File: src/rtl/traffic_light_monitor.sv
// Passive checker for a two-direction traffic light controller.
// It decodes the six lamp drives into one colour per direction every cycle.
// It flags the following:
//   - lamp patterns that are not one-hot;
//   - both directions being non-red at once;
//   - illegal colour orders;
//   - green and yellow phases of the wrong length.
// It also counts completed yellow-to-red transitions per direction.
// Every output is registered: a violation sampled at edge k appears on
// err_pulse just after edge k.
module traffic_light_monitor #(
    parameter int GREEN_MIN  = 10,
    parameter int GREEN_MAX  = 50,
    parameter int YELLOW_CYC = 3,
    parameter int CNT_W      = 16
) (
    input  logic             clk,
    input  logic             rst,
    input  logic             NS_red,
    input  logic             NS_yellow,
    input  logic             NS_green,
    input  logic             EW_red,
    input  logic             EW_yellow,
    input  logic             EW_green,
    input  logic             clr_faults,
    output logic [3:0]       err_pulse,
    output logic [3:0]       fault_vec,
    output logic             fault,
    output logic [CNT_W-1:0] ns_cycles,
    output logic [CNT_W-1:0] ew_cycles
);

    typedef enum logic [2:0] {
        ST_NONE,
        ST_RED,
        ST_YELLOW,
        ST_GREEN,
        ST_INVALID
    } lamp_t;

    localparam logic [CNT_W-1:0] G_MIN   = CNT_W'(GREEN_MIN);
    localparam logic [CNT_W-1:0] G_MAX   = CNT_W'(GREEN_MAX);
    localparam logic [CNT_W-1:0] Y_CYC   = CNT_W'(YELLOW_CYC);
    localparam logic [CNT_W-1:0] CNT_TOP = {CNT_W{1'b1}};

    // Index 0 is north-south, index 1 is east-west.
    lamp_t            cur       [2];
    lamp_t            prev_q    [2];
    logic [CNT_W-1:0] dur_q     [2];
    logic             partial_q [2];
    logic [CNT_W-1:0] cyc_q     [2];

    logic             chg       [2];
    logic             vv_chg    [2];
    logic             seq_err   [2];
    logic             tim_err   [2];
    logic             y_to_r    [2];

    logic [3:0]       err_next;
    logic [3:0]       fault_next;

    function automatic lamp_t decode(input logic r, input logic y, input logic g);
        case ({r, y, g})
            3'b100:  return ST_RED;
            3'b010:  return ST_YELLOW;
            3'b001:  return ST_GREEN;
            default: return ST_INVALID;
        endcase
    endfunction

    function automatic logic is_colour(input lamp_t s);
        return (s == ST_RED) || (s == ST_YELLOW) || (s == ST_GREEN);
    endfunction

    // Decode the lamps and evaluate every check against the registered history.
    always_comb begin
        cur[0] = decode(NS_red, NS_yellow, NS_green);
        cur[1] = decode(EW_red, EW_yellow, EW_green);
        for (int i = 0; i < 2; i++) begin
            chg[i]     = (cur[i] != prev_q[i]);
            vv_chg[i]  = chg[i] && is_colour(prev_q[i]) && is_colour(cur[i]);
            y_to_r[i]  = (prev_q[i] == ST_YELLOW) && (cur[i] == ST_RED);
            seq_err[i] = vv_chg[i] &&
                         !(((prev_q[i] == ST_GREEN)  && (cur[i] == ST_YELLOW)) ||
                           y_to_r[i] ||
                           ((prev_q[i] == ST_RED)    && (cur[i] == ST_GREEN)));
            // A phase entered mid-way (after reset or an invalid pattern) is not timed.
            tim_err[i] = !partial_q[i] &&
                         ((chg[i] && (prev_q[i] == ST_GREEN) && (dur_q[i] < G_MIN)) ||
                          (chg[i] && (prev_q[i] == ST_YELLOW) && (dur_q[i] != Y_CYC)) ||
                          (!chg[i] && (cur[i] == ST_GREEN) && (dur_q[i] == G_MAX)));
        end
        err_next[0] = (cur[0] == ST_INVALID) || (cur[1] == ST_INVALID);
        err_next[1] = (cur[0] != ST_RED) && (cur[1] != ST_RED);
        err_next[2] = seq_err[0] || seq_err[1];
        err_next[3] = tim_err[0] || tim_err[1];
        // A new error arriving together with the clear still gets recorded.
        fault_next  = (clr_faults ? 4'b0000 : fault_vec) | err_next;
    end

    // Per-direction history: previous colour, phase length, partial flag, cycle count.
    always_ff @(posedge clk) begin
        if (rst) begin
            for (int i = 0; i < 2; i++) begin
                prev_q[i]    <= ST_NONE;
                dur_q[i]     <= '0;
                partial_q[i] <= 1'b1;
                cyc_q[i]     <= '0;
            end
        end else begin
            for (int i = 0; i < 2; i++) begin
                prev_q[i] <= cur[i];
                if (chg[i]) begin
                    dur_q[i] <= CNT_W'(1);
                end else if (dur_q[i] != CNT_TOP) begin
                    dur_q[i] <= dur_q[i] + CNT_W'(1);
                end
                if (cur[i] == ST_INVALID) begin
                    partial_q[i] <= 1'b1;
                end else if (vv_chg[i]) begin
                    partial_q[i] <= 1'b0;
                end
                if (y_to_r[i] && (cyc_q[i] != CNT_TOP)) begin
                    cyc_q[i] <= cyc_q[i] + CNT_W'(1);
                end
            end
        end
    end

    // Register the per-edge error pulse and the sticky fault flags.
    always_ff @(posedge clk) begin
        if (rst) begin
            err_pulse <= 4'b0000;
            fault_vec <= 4'b0000;
            fault     <= 1'b0;
        end else begin
            err_pulse <= err_next;
            fault_vec <= fault_next;
            fault     <= |fault_next;
        end
    end

    assign ns_cycles = cyc_q[0];
    assign ew_cycles = cyc_q[1];

endmodule

File: config.mk
export PLATFORM = asap7
export DESIGN_NAME = traffic_light_monitor
export DESIGN_NICKNAME = d
export VERILOG_FILES = /design/src/rtl/traffic_light_monitor.sv
export SDC_FILE = /design/constraint.sdc
export NUM_CORES = 1
export LEC_CHECK = 0
export BUFFER_PORTS_ARGS = -buffer_cell BUFx3_ASAP7_75t_R
export CORE_MARGIN = 1
export CORE_UTILIZATION = 59
export CORNER = TC
export CTS_CLUSTER_SIZE = 40
export DETAILED_ROUTE_END_ITERATION = 10
export PLACE_DENSITY = 0.81
export SYNTH_ARGS = -nofsm -noshare
export SYNTH_HDL_FRONTEND = slang
export SYNTH_SLANG_ARGS = --single-unit
File: constraint.sdc
# times in ps, capacitances in fF
create_clock -name clk -period 400 [get_ports clk]
set_input_delay 20 -clock clk [delete_from_list [all_inputs] [get_ports clk]]
set_output_delay 20 -clock clk [all_outputs]
set_load 10 [all_outputs]
Word-level counts from Yosys, hierarchy flattened
Memories as Yosys holds them, arrays and structs flattened.
Cells that the tools add are included.
Widths: inputs -> output; s select.
{ "word_totals": {"memories": 4, "inputBits": 9, "ramBits": 72, "output_inout_bits": 41, "register_bits": 9} }
{ "classes": {"n_eq_ne": 32, "n_lt_le_gt_ge": 2, "n_reduce_logical": 55, "n_addsub": 4, "bitwise": 13, "n_mux": 52} }
{ "mem_list": {"columns": ["memory", "words", "word_bits", "read_ports", "rd_ports_with_merged_regs", "wr", "line_no", "source"], "rows": [
  ["cyc_q", 2, 16, 2, 0, 2, "51", "logic [CNT_W-1:0] cyc_q [2];"],
  ["dur_q", 2, 16, 2, 0, 2, "49", "logic [CNT_W-1:0] dur_q [2];"],
  ["prev_q", 2, 3, 2, 0, 2, "48", "lamp_t prev_q [2];"],
  ["partial_q", 2, 1, 2, 0, 2, "50", "logic partial_q [2];"]
]} }
{ "ops": {"columns": ["op", "count"], "rows": [
  ["$mux 16", 6],
  ["$add 16x1->16 const B", 4],
  ["$ne 16x16->1 const B", 4],
  ["$mux 1", 41],
  ["$eq 16x6->1 const B", 2],
  ["$lt 16x4->1 const B", 2],
  ["$ne 16x2->1 const B", 2],
  ["$eq 3x2->1 const B", 10],
  ["$logic_and 1x1->1", 29],
  ["$logic_or 1x1->1", 19],
  ["$eq 3x1->1 const B", 6],
  ["$pmux 3 s3", 2],
  ["$eq 3x3->1 const B", 4],
  ["$or 1x1->1", 12],
  ["$logic_not 1->1", 6],
  ["$mux 3", 2],
  ["$ne 3x1->1 const B", 2],
  ["$ne 3x3->1", 2],
  ["$mux 4", 1],
  ["$or 4x4->4", 1],
  ["$reduce_or 4->1", 1]
]} }

Logic depth before layout (Yosys ltp)
Gate-level depths: netlist (run 1).
{ "depth": {"depth_word": 11, "mapped_depth": 8, "depth_no_buf": 6} }

Least setup slack after synthesis (run 1)
OpenSTA, ideal clock, no wires.
{ "synth_path": {"kind": "register to register", "start": "mem dur_q[1][4]", "end": "mem dur_q[1][14]", "t_arrival_ps": 305.7, "path_slack_ps": 74.1, "stages_incl_launch_ff": 8, "required_time_ps": 379.8, "period_less_slack_ps": 325.9, "path_cell_list": "DFFHQNx1 OR5x1 OR5x1 BUFx6f OR2x6 OR3x1 NAND2x1 AND3x2"} }
{ "synth_lines": {"columns": ["item", "line_no"], "rows": [
  ["start, declared", "49"]
]} }

==> results of run 1 <==
==> final timing paths <==
path                                   start      endpoint  slack [ps]
worst max-delay path             dur_q[1][4]   dur_q[1][1]          41
worst min-delay path                  EW_red  prev_q[0][4]           4
worst min register to register  partial_q[0]  partial_q[0]          49
worst max register to register   dur_q[1][4]   dur_q[1][1]          41
==> per-stage QoR <==
stage | hold WS (ps) | total power, W | cell area [um^2] | instances
after floorplan | 27.09 | 0.0002900 | 62.02 | 491
after global placement | 50.31 | 0.0002966 | 67.40 | 600
after detailed placement | 50.69 | 0.0002972 | 67.40 | 600
after CTS | 1.635 | 0.0005146 | 71.44 | 633
after global routing | 1.821 | 0.0005232 | 71.44 | 633
final | 4.251 | 0.0005132 | 71.44 | 633
==> power by group through the flow <==
stage	combinational, W	sequential, W	clock, W
floorplan	0.0000346	0.000255	0
global placement	0.0000408	0.000256	0
detailed placement	0.0000413	0.000256	0
CTS	0.0000443	0.000245	0.000225
global route	0.0000462	0.000245	0.000232
finish	0.0000442	0.000245	0.000224
==> area by class of cell <==
type                            count  area share (%)
Multi-Input combinational cell    323           47.61
Sequential cell                    81           33.06
Timing Repair Buffer               69           8.102
Inverter                           70           4.286
Clock buffer                       15           3.755
Tap cell                           74           3.020
Clock inverter                      1          0.1633
==> worst min-delay path, delay by kind of cell <==
family | cells | cell delay, ps
and+or+nand+nor | 1 | 19
buffers and inverters | 3 | 53
==> cell usage after synthesis <==
library cell and instances:
DFFHQNx1 81, AO21x1 19, XNOR2x2 20, AND3x2 1, BUFx2 15, NAND3x1 1, OA21x2 31, OR2x6 1
AND2x2 30, OAI21x1 13, XOR2x2 9, AO31x2 1, BUFx6f 1, AOI21x1 8, OR5x1 6, NOR2x1 23
NOR3x1 4, OAI22x1 1, OR2x2 14, AND4x1 12, BUFx3 1, AOI22x1 1, OR3x1 29, OR4x1 13
NAND2x1 13, AND3x1 43, AND5x1 10, AOI211x1 4, AO32x1 1, OA211x2 13, OA31x2 2, INVx1 70
==> flip-flops by register name, summed over array words and instances, names as in the netlist <==
name,count
fault_vec,4
dur_q,32
cyc_q,32
err_pulse,4
prev_q,6
partial_q,2
fault,1
==> logic make-up (layout without fill, tap and decap cells) <==
group | after synthesis | in the layout
compound gates | 94 | 94
xor+xnor | 29 | 29
buf+inv | 87 | 155
flops | 81 | 81
simple gates | 200 | 200
==> metal layers <==
metal  track usage, %  vias to the layer above  wire length, um
M1                  -                     1809                -
M2              20.92                     2359              437
M3              17.52                      254              507
M4              1.978                       27               97
M5              2.764                        3               23
M6                  0                        0                3
M7                  0                        -                0
==> layout by cell type (no fill, tap or decap) <==
| master | netlist | layout |
|---|---|---|
| AND2x2 | 30 | 30 |
| AND3x1 | 43 | 43 |
| AND3x2 | 1 | 1 |
| AND4x1 | 12 | 12 |
| AND5x1 | 10 | 10 |
| AO21x1 | 19 | 19 |
| AO31x2 | 1 | 1 |
| AO32x1 | 1 | 1 |
| AOI211x1 | 4 | 4 |
| AOI21x1 | 8 | 8 |
| AOI22x1 | 1 | 1 |
| BUFx10 | 0 | 1 |
| BUFx2 | 15 | 27 |
| BUFx24 | 0 | 4 |
| BUFx3 | 1 | 52 |
| DFFHQNx1 | 81 | 81 |
| INVx1 | 70 | 70 |
| INVx6 | 0 | 1 |
| NAND2x1 | 13 | 13 |
| NAND3x1 | 1 | 1 |
| NOR2x1 | 23 | 23 |
| NOR3x1 | 4 | 4 |
| OA211x2 | 13 | 13 |
| OA21x2 | 31 | 31 |
| OA31x2 | 2 | 2 |
| OAI21x1 | 13 | 13 |
| OAI22x1 | 1 | 1 |
| OR2x2 | 14 | 14 |
| OR2x6 | 1 | 1 |
| OR3x1 | 29 | 29 |
| OR4x1 | 13 | 13 |
| OR5x1 | 6 | 6 |
| XNOR2x2 | 20 | 20 |
| XOR2x2 | 9 | 9 |
==> repair_timing <==
item                       CTS  global route
hold buffers                17             0
gates resized for setup      0             0
setup endpoints to repair    0             0
hold endpoints to repair    17             0
==> flow_metrics.env, run 1 <==
export IMPL_nFillCells=489
export IMPL_nets=563
export IMPL_utilization_pct=70.07
export IMPL_intPower_w=0.0003953
export IMPL_status="complete, no violations"
export IMPL_cts_inserted_buffers=9
export IMPL_setup_viol=0
export IMPL_synth_compound_area_share_pct=17.04
export IMPL_clkPwrFrac_pct=43.7
export IMPL_worst_pin_slew_ps=95.46
export IMPL_required_ps=455
export IMPL_h_tree_depth=3
export IMPL_cts_tree="built"
export IMPL_initial_utilization_pct=60.83
export IMPL_syn_to_final_growth_pct=15.19
export IMPL_max_vdd_ir_drop_v=0.004677
export IMPL_routed_wl_um=1068
export IMPL_seq_power_share_pct=47.7
export IMPL_io_pins=50
export IMPL_holdPathStages=4
export IMPL_dr_pass1_iters=4
export IMPL_min_delay_path_class="in -> reg"
export IMPL_syn_inst=491
export IMPL_yosys_area_top_type_share_pct=38.08
export IMPL_die_w_um=12.25
export IMPL_tns_ps=0
export IMPL_layout_drive_gt1_share_pct=37.03
export IMPL_yosys_cell_types_count=32
export IMPL_cp_start_kind="flip-flop"
export IMPL_crit_top_cell="OR5x1"
export IMPL_crit_fanout=9
export IMPL_multi_input_area_um2=34.02
export IMPL_clock_skew_ps=7.167
export IMPL_postCtsSetupRepairBufs=0
export IMPL_max_stage_delay_ps=77
export IMPL_power_density_nw_per_um2=7183
export IMPL_clockBufferDepth=2
export IMPL_cpMaxStageDelayCell="DFFHQNx1"
export IMPL_swShare_pct=22.96
export IMPL_via_per_inst=7.033
export IMPL_regArea_um2=23.62
export IMPL_synth_top_area_cell="DFFHQNx1"
export IMPL_syn_area_per_cell_um2=0.1263
export IMPL_fp_dieH_um=12.25
export IMPL_hpwl_um=775.4
export IMPL_rsz0062_at_grt="no"
export IMPL_drc=0
export IMPL_postRouteAntennaNets=0
export IMPL_synthTopCellsByArea="DFFHQNx1 38%, AND3x1 6.1%, XNOR2x2 5.2%, OA21x2 5.1%, INVx1 4.9%"
export IMPL_vias=4452
export IMPL_drv_cap=0
export IMPL_preCtsSetupSlack_ps=51.01
export IMPL_cts_root_buf="BUFx2"
export IMPL_drv_slew=0
export IMPL_grt_total_usage_pct=8.867
export IMPL_maxSlewHeadroom_pct=70.17
export IMPL_gp_congestion=0.5073
export IMPL_overflow=0
export IMPL_path_clk_slew_ps=41
export IMPL_ys_seq_area_share_pct=38.08
export IMPL_grt_start_max_net_pins=24
export IMPL_cp_num_buf_inv=0
export IMPL_p_sw_w=0.0001178
export IMPL_core_rowCount=37
export IMPL_synth_simple_gate_area_share_pct=30.30
export IMPL_crit_arrival_ps=414
export IMPL_path_cells="OR5x1 > OR5x1 > NOR3x1 > NOR2x1 > XNOR2x2 > AND2x2"
export IMPL_synth_comb_area_leader="simple AND/OR/NAND/NOR gates"
export IMPL_p_leak_nw=71.55
export IMPL_period_needed_ps=358.6
export IMPL_synthXorXnorAreaFrac_pct=7.499
export IMPL_syn_nets=500
export IMPL_wl_per_cell_um=1.687
export IMPL_final_hold_viol_count=0
export IMPL_crit_family="simple AND/OR/NAND/NOR gates"
export IMPL_io_buffers=49
export IMPL_period_share_pct=89.64
export IMPL_crit_cells=6
export IMPL_final_setup_worst_slack_ps=41.44
export IMPL_fp_coreArea_um2=102.0
export IMPL_first_global_vias=4125
export IMPL_p_comb_share_pct=8.6
export IMPL_max_freq_mhz=2789
export IMPL_die_area_um2=150.1
export IMPL_synth_fa_ha_area_share_pct=0
export IMPL_clock_sinks=81
export IMPL_cp_end_kind="flip-flop"
export IMPL_grt_pass1_wl_um=1778
export IMPL_rr_worst_depth=6
export IMPL_antenna_cells=0
export IMPL_worstSetupPathType="reg -> reg"
export IMPL_synth_seq_cells=81
export IMPL_yosysWarnings=1
export IMPL_drt_iter0_drc=118
export IMPL_synth_area_um2=62.02
export IMPL_clk_latency_ps=68
No activity file was read; power rests on OpenSTA's default activity.
==> run 2: changes to the inputs <==
- CORE_ASPECT_RATIO: unset -> 1.4
==> flow_metrics.env, run 2 (synthesis gave the netlist of run 1 again) <==
export IMPL_hpwl_um=801.1
export IMPL_max_stage_delay_ps=74
export IMPL_dr_wl_m3_um=561
export IMPL_die_w_um=10.67
export IMPL_cp_end_kind="flip-flop"
export IMPL_worstSetupPathType="reg -> reg"
export IMPL_cts_root_buf="BUFx4"
export IMPL_crit_fanout=9
export IMPL_cts_inserted_buffers=9
export IMPL_worst_pin_slew_ps=103.8
export IMPL_clock_skew_ps=3.950
export IMPL_clockBufferDepth=2
export IMPL_top_regs="cyc_q (32), dur_q (32), prev_q (6)"
export IMPL_final_area_um2=70.26
export IMPL_io_pins=50
export IMPL_path_clk_slew_ps=24
export IMPL_nFillCells=538
export IMPL_power_density_nw_per_um2=6252
export IMPL_min_delay_path_class="in -> reg"
export IMPL_die_area_um2=150.7
export IMPL_wl_per_cell_um=1.658
export IMPL_overflow=0
export IMPL_cp_num_buf_inv=0
export IMPL_placed_area_um2=67.81
export IMPL_final_cells=640
export IMPL_via_per_inst=6.828
export IMPL_tns_ps=0
export IMPL_gp_congestion=0.5549
export IMPL_rr_worst_depth=6
export IMPL_setup_viol=0
export IMPL_nets=556
export IMPL_max_freq_mhz=2858
export IMPL_wl_m2_um=388
export IMPL_grt_total_usage_pct=8.798
export IMPL_core_rowCount=44
export IMPL_fp_dieH_um=14.13
export IMPL_initial_utilization_pct=60.81
export IMPL_first_global_vias=4084
export IMPL_rsz0062_at_grt="no"
export IMPL_maxSlewHeadroom_pct=67.55
export IMPL_drv_slew=0
export IMPL_routed_wl_um=1061
export IMPL_m4_length_um=75
export IMPL_path_cells="OR5x1 > OR5x1 > NOR3x1 > NOR2x1 > XNOR2x2 > AND2x2"
export IMPL_cpMaxStageDelayCell="OR5x1"
export IMPL_clock_sinks=81
export IMPL_required_ps=454
export IMPL_max_vdd_ir_drop_v=0.001640
export IMPL_io_buffers=49
export IMPL_period_needed_ps=349.9
export IMPL_syn_to_final_growth_pct=13.28
export IMPL_p_leak_nw=69.02
export IMPL_crit_family="simple AND/OR/NAND/NOR gates"
export IMPL_layout_drive_gt1_share_pct=36.23
export IMPL_dpl_cell_count=614
export IMPL_utilization_pct=68.88
export IMPL_grt_pass1_wl_um=1741
export IMPL_drv_cap=0
export IMPL_grt_start_max_net_pins=23
export IMPL_final_hold_viol_count=0
export IMPL_layout_commonest_cell="DFFHQNx1"
export IMPL_final_cell_mix="81 x DFFHQNx1, 70 x INVx1, 52 x BUFx3"
export IMPL_antenna_cells=0
export IMPL_period_share_pct=87.46
export IMPL_holdPathStages=4
export IMPL_crit_top_cell="OR5x1"
export IMPL_dr_pass1_iters=3
export IMPL_h_tree_depth=3
export IMPL_crit_arrival_ps=404
export IMPL_p_total_w=0.0004393
export IMPL_postCtsSetupRepairBufs=0
export IMPL_drc=0
export IMPL_drt_iter0_drc=122
export IMPL_postRouteAntennaNets=0
export IMPL_cp_start_kind="flip-flop"
export IMPL_status="complete, no violations"
export IMPL_clk_latency_ps=64
export IMPL_vias=4370
export IMPL_cts_tree="built"
export IMPL_fp_coreArea_um2=102.0
export IMPL_crit_cells=6
## run 2: cell types whose count changed in the layout (fill, tap and decap cells not counted), sizes merged
cell  change
INV       +2
BUF       -9
## run 2: report_power, final
group	internal, W	switching, W	total, W
clock	0.0000681	0.0000826	0.000151
sequential	0.000242	0.00000365	0.000246
combinational	0.0000174	0.0000255	0.0000429
## run 2: worst paths after layout
kind	start	to	slack (ps)
hold / removal	clr_faults	fault_vec[0]	6
setup reg to reg	dur_q[1][4]	dur_q[1][1]	50
setup / recovery	dur_q[1][4]	dur_q[1][1]	50
hold reg to reg	partial_q[0]	partial_q[0]	51
## run 2: worst reg2reg max path: cells and delay by family, from the launching register on
kind,cells,stage delay (ps)
xor gates and xnor gates,1,34
and+or+nand+nor,5,235
DFF,1,72
## run 2: per-layer routing
metal	vias up	global-route usage [%]	share of wire, %
M5	0	3.387	3.3
M7	-	0	0
M1	1795	-	-
M3	197	19.11	53
M4	36	2.600	7.1
M2	2342	17.46	37
M6	0	0	0
## run 2: repair_timing
item / in CTS / in global routing
hold buffers: 10 / 0
resized for setup: 0 / 0
endpoints found under the hold margin: 15 / 0
## run 2: area by class of cell
type,count,area [um^2],share of cell area (%)
sequential,81,23.62,33.62
clock buffer,13,1.473,2.096
inverter,70,3.062,4.358
timing repair buffer,62,5.278,7.512
tap,88,2.566,3.652
multi-input combinational,323,34.02,48.41
clock inverter,3,0.2479,0.3528
## run 2: stage by stage
stage                     setup WS (ps)  hold WS, ps
after CTS                         53.24        4.123
after global placement            56.24        51.02
after detailed placement          51.06        50.72
final                             50.14        6.235
after floorplan                   74.10        27.09
after global routing              43.05        2.155
==> run 3: changes to the inputs <==
- CORE_ASPECT_RATIO: 1.4 -> unset
- PLACE_DENSITY: 0.81 -> 0.93
==> flow_metrics.env, run 3 (synthesis gave the netlist of run 1 again) <==
export IMPL_status="complete, no violations"
export IMPL_power_density_nw_per_um2=5931
export IMPL_dr_pass1_iters=4
export IMPL_required_ps=455
export IMPL_crit_arrival_ps=409
export IMPL_clockBufferDepth=2
export IMPL_tns_ps=0
export IMPL_worstSetupPathType="reg -> reg"
export IMPL_layout_commonest_cell="DFFHQNx1"
export IMPL_dr_wl_m3_um=511
export IMPL_io_pins=50
export IMPL_regToRegSetupSlack_ps=46
export IMPL_wl_per_cell_um=1.685
export IMPL_worst_pin_slew_ps=96.44
export IMPL_initial_utilization_pct=60.83
export IMPL_holdPathEnd="err_pulse[1]"
export IMPL_drv_cap=0
export IMPL_crit_fanout=15
export IMPL_die_w_um=12.25
export IMPL_min_from="NS_green"
export IMPL_rsz0062_at_grt="no"
export IMPL_p_leak_nw=69.06
export IMPL_grt_total_usage_pct=9.120
export IMPL_clock_sinks=81
export IMPL_nets=564
export IMPL_path_cells="OR4x1 > OR5x1 > OA31x2 > OA211x2 > XNOR2x2 > AND2x2"
export IMPL_die_area_um2=150.1
export IMPL_io_buffers=49
export IMPL_period_share_pct=88.49
export IMPL_min_delay_path_class="in -> reg"
export IMPL_final_cell_mix="81 x DFFHQNx1, 70 x INVx1, 52 x BUFx3"
export IMPL_grt_start_max_net_pins=23
export IMPL_max_freq_mhz=2825
export IMPL_crit_family="simple AND/OR/NAND/NOR gates"
export IMPL_setup_viol=0
export IMPL_fp_coreArea_um2=102.0
export IMPL_max_stage_delay_ps=76
export IMPL_wl_m2_um=423
export IMPL_cpMaxStageDelayCell="DFFHQNx1"
export IMPL_antenna_cells=0
export IMPL_final_hold_viol_count=0
export IMPL_h_tree_depth=3
export IMPL_regToRegEndpoint="cyc_q[0][12]"
export IMPL_core_rowCount=37
export IMPL_rr_worst_depth=6
export IMPL_cp_end_kind="flip-flop"
export IMPL_dpl_cell_count=600
export IMPL_cts_tree="built"
export IMPL_cp_start_kind="flip-flop"
export IMPL_preCtsSetupSlack_ps=54.71
export IMPL_drv_slew=0
export IMPL_drc=0
export IMPL_drt_iter0_drc=109
export IMPL_gp_congestion=0.5382
export IMPL_overflow=0
export IMPL_clock_skew_ps=7.771
export IMPL_holdPathStages=4
export IMPL_fp_dieH_um=12.25
export IMPL_cp_num_buf_inv=0
export IMPL_layout_drive_gt1_share_pct=37.14
export IMPL_vias=4400
export IMPL_max_vdd_ir_drop_v=0.002508
export IMPL_startpoint="cyc_q[0][0]"
export IMPL_cts_root_buf="BUFx2"
export IMPL_syn_to_final_growth_pct=12.98
export IMPL_first_global_vias=4131
export IMPL_grt_pass1_wl_um=1833
export IMPL_m4_length_um=114
export IMPL_timing_rr_start="cyc_q[0][0]"
export IMPL_final_cells=634
export IMPL_final_setup_worst_slack_ps=46.05
export IMPL_path_clk_slew_ps=44
export IMPL_period_needed_ps=353.9
export IMPL_clk_latency_ps=69
export IMPL_via_per_inst=6.940
export IMPL_hpwl_um=813.3
export IMPL_top_regs="cyc_q (32), dur_q (32), prev_q (6)"
export IMPL_routed_wl_um=1068
export IMPL_maxSlewHeadroom_pct=69.86
export IMPL_postRouteAntennaNets=0
export IMPL_cts_inserted_buffers=9
run 3: changes by cell type in the layout (fill, tap and decap cells not counted):
cell | before | now
BUFx4 | 9 | 0
BUFx2 | 10 | 27
INVx5 | 1 | 2
BUFx4f | 3 | 2
INVx6 | 0 | 1
BUFx10 | 1 | 0
run 3: metrics by stage:
step | util (%) | power (W) | hold slack (ps) | cell area [um^2]
after CTS | 68.65 | 0.0004163 | 1.302 | 70.00
after global placement | 66.11 | 0.0002962 | 50.36 | 67.40
after global routing | 68.73 | 0.0004271 | 1.930 | 70.07
after floorplan | - | 0.0002900 | 27.09 | 62.02
final | 68.73 | 0.0004156 | 5.680 | 70.07
after detailed placement | 66.11 | 0.0002970 | 51.45 | 67.40
run 3: area by class of cell:
cell class	count	area, um^2
Clock buffer	11	0.8894
Timing Repair Buffer	70	5.861
Inverter	70	3.062
Fill cell	467	31.89
Tap cell	74	2.158
Multi-Input combinational cell	323	34.02
Clock inverter	5	0.4666
Sequential cell	81	23.62
run 3: how the worst max path moves through the flow:
| stage | to | slack (ps) | depth (start not counted) |
|---|---|---|---|
| 4_1_cts | dur_q[1][14] | 49 | 6 |
| 6_report | cyc_q[0][12] | 46 | 6 |
| 3_5_place_dp | dur_q[1][14] | 55 | 6 |
| 3_3_place_gp | dur_q[1][14] | 60 | 6 |
| 5_1_grt | dur_q[1][14] | 40 | 6 |
| 2_1_floorplan | dur_q[1][14] | 74 | 7 |
run 3: what timing repair did:
item | 4_1_cts | 5_1_grt
endpoints found under the setup margin | 0 | 0
resized for setup | 0 | 0
setup buffers | 0 | 0
endpoints found under the hold margin | 19 | 1
hold buffers | 17 | 1
run 3: where the power goes:
part	internal [W]	switching [W]	total, W	leakage, nW
Combinational	0.0000184	0.0000260	0.0000444	49.8
Sequential	0.000241	0.00000375	0.000245	17.8
Clock	0.0000387	0.0000875	0.000126	1.45
Total	0.000298	0.000117	0.000416	69.1
run 3: worst register-to-register path, stage by stage (launching register included):
cell	delay, ps
DFFHQNx1	76
OR4x1	51
OR5x1	65
OA31x2	49
OA211x2	48
XNOR2x2	31
AND2x2	19
run 3: metal layers:
metal,global-route usage [%],up-vias,part of all wire [%]
M2,21.08,2313,40
M7,0,-,0
M3,18.01,248,48
M4,3.368,28,11
M5,1.962,0,1.8
M1,-,1811,-
M6,0,0,0
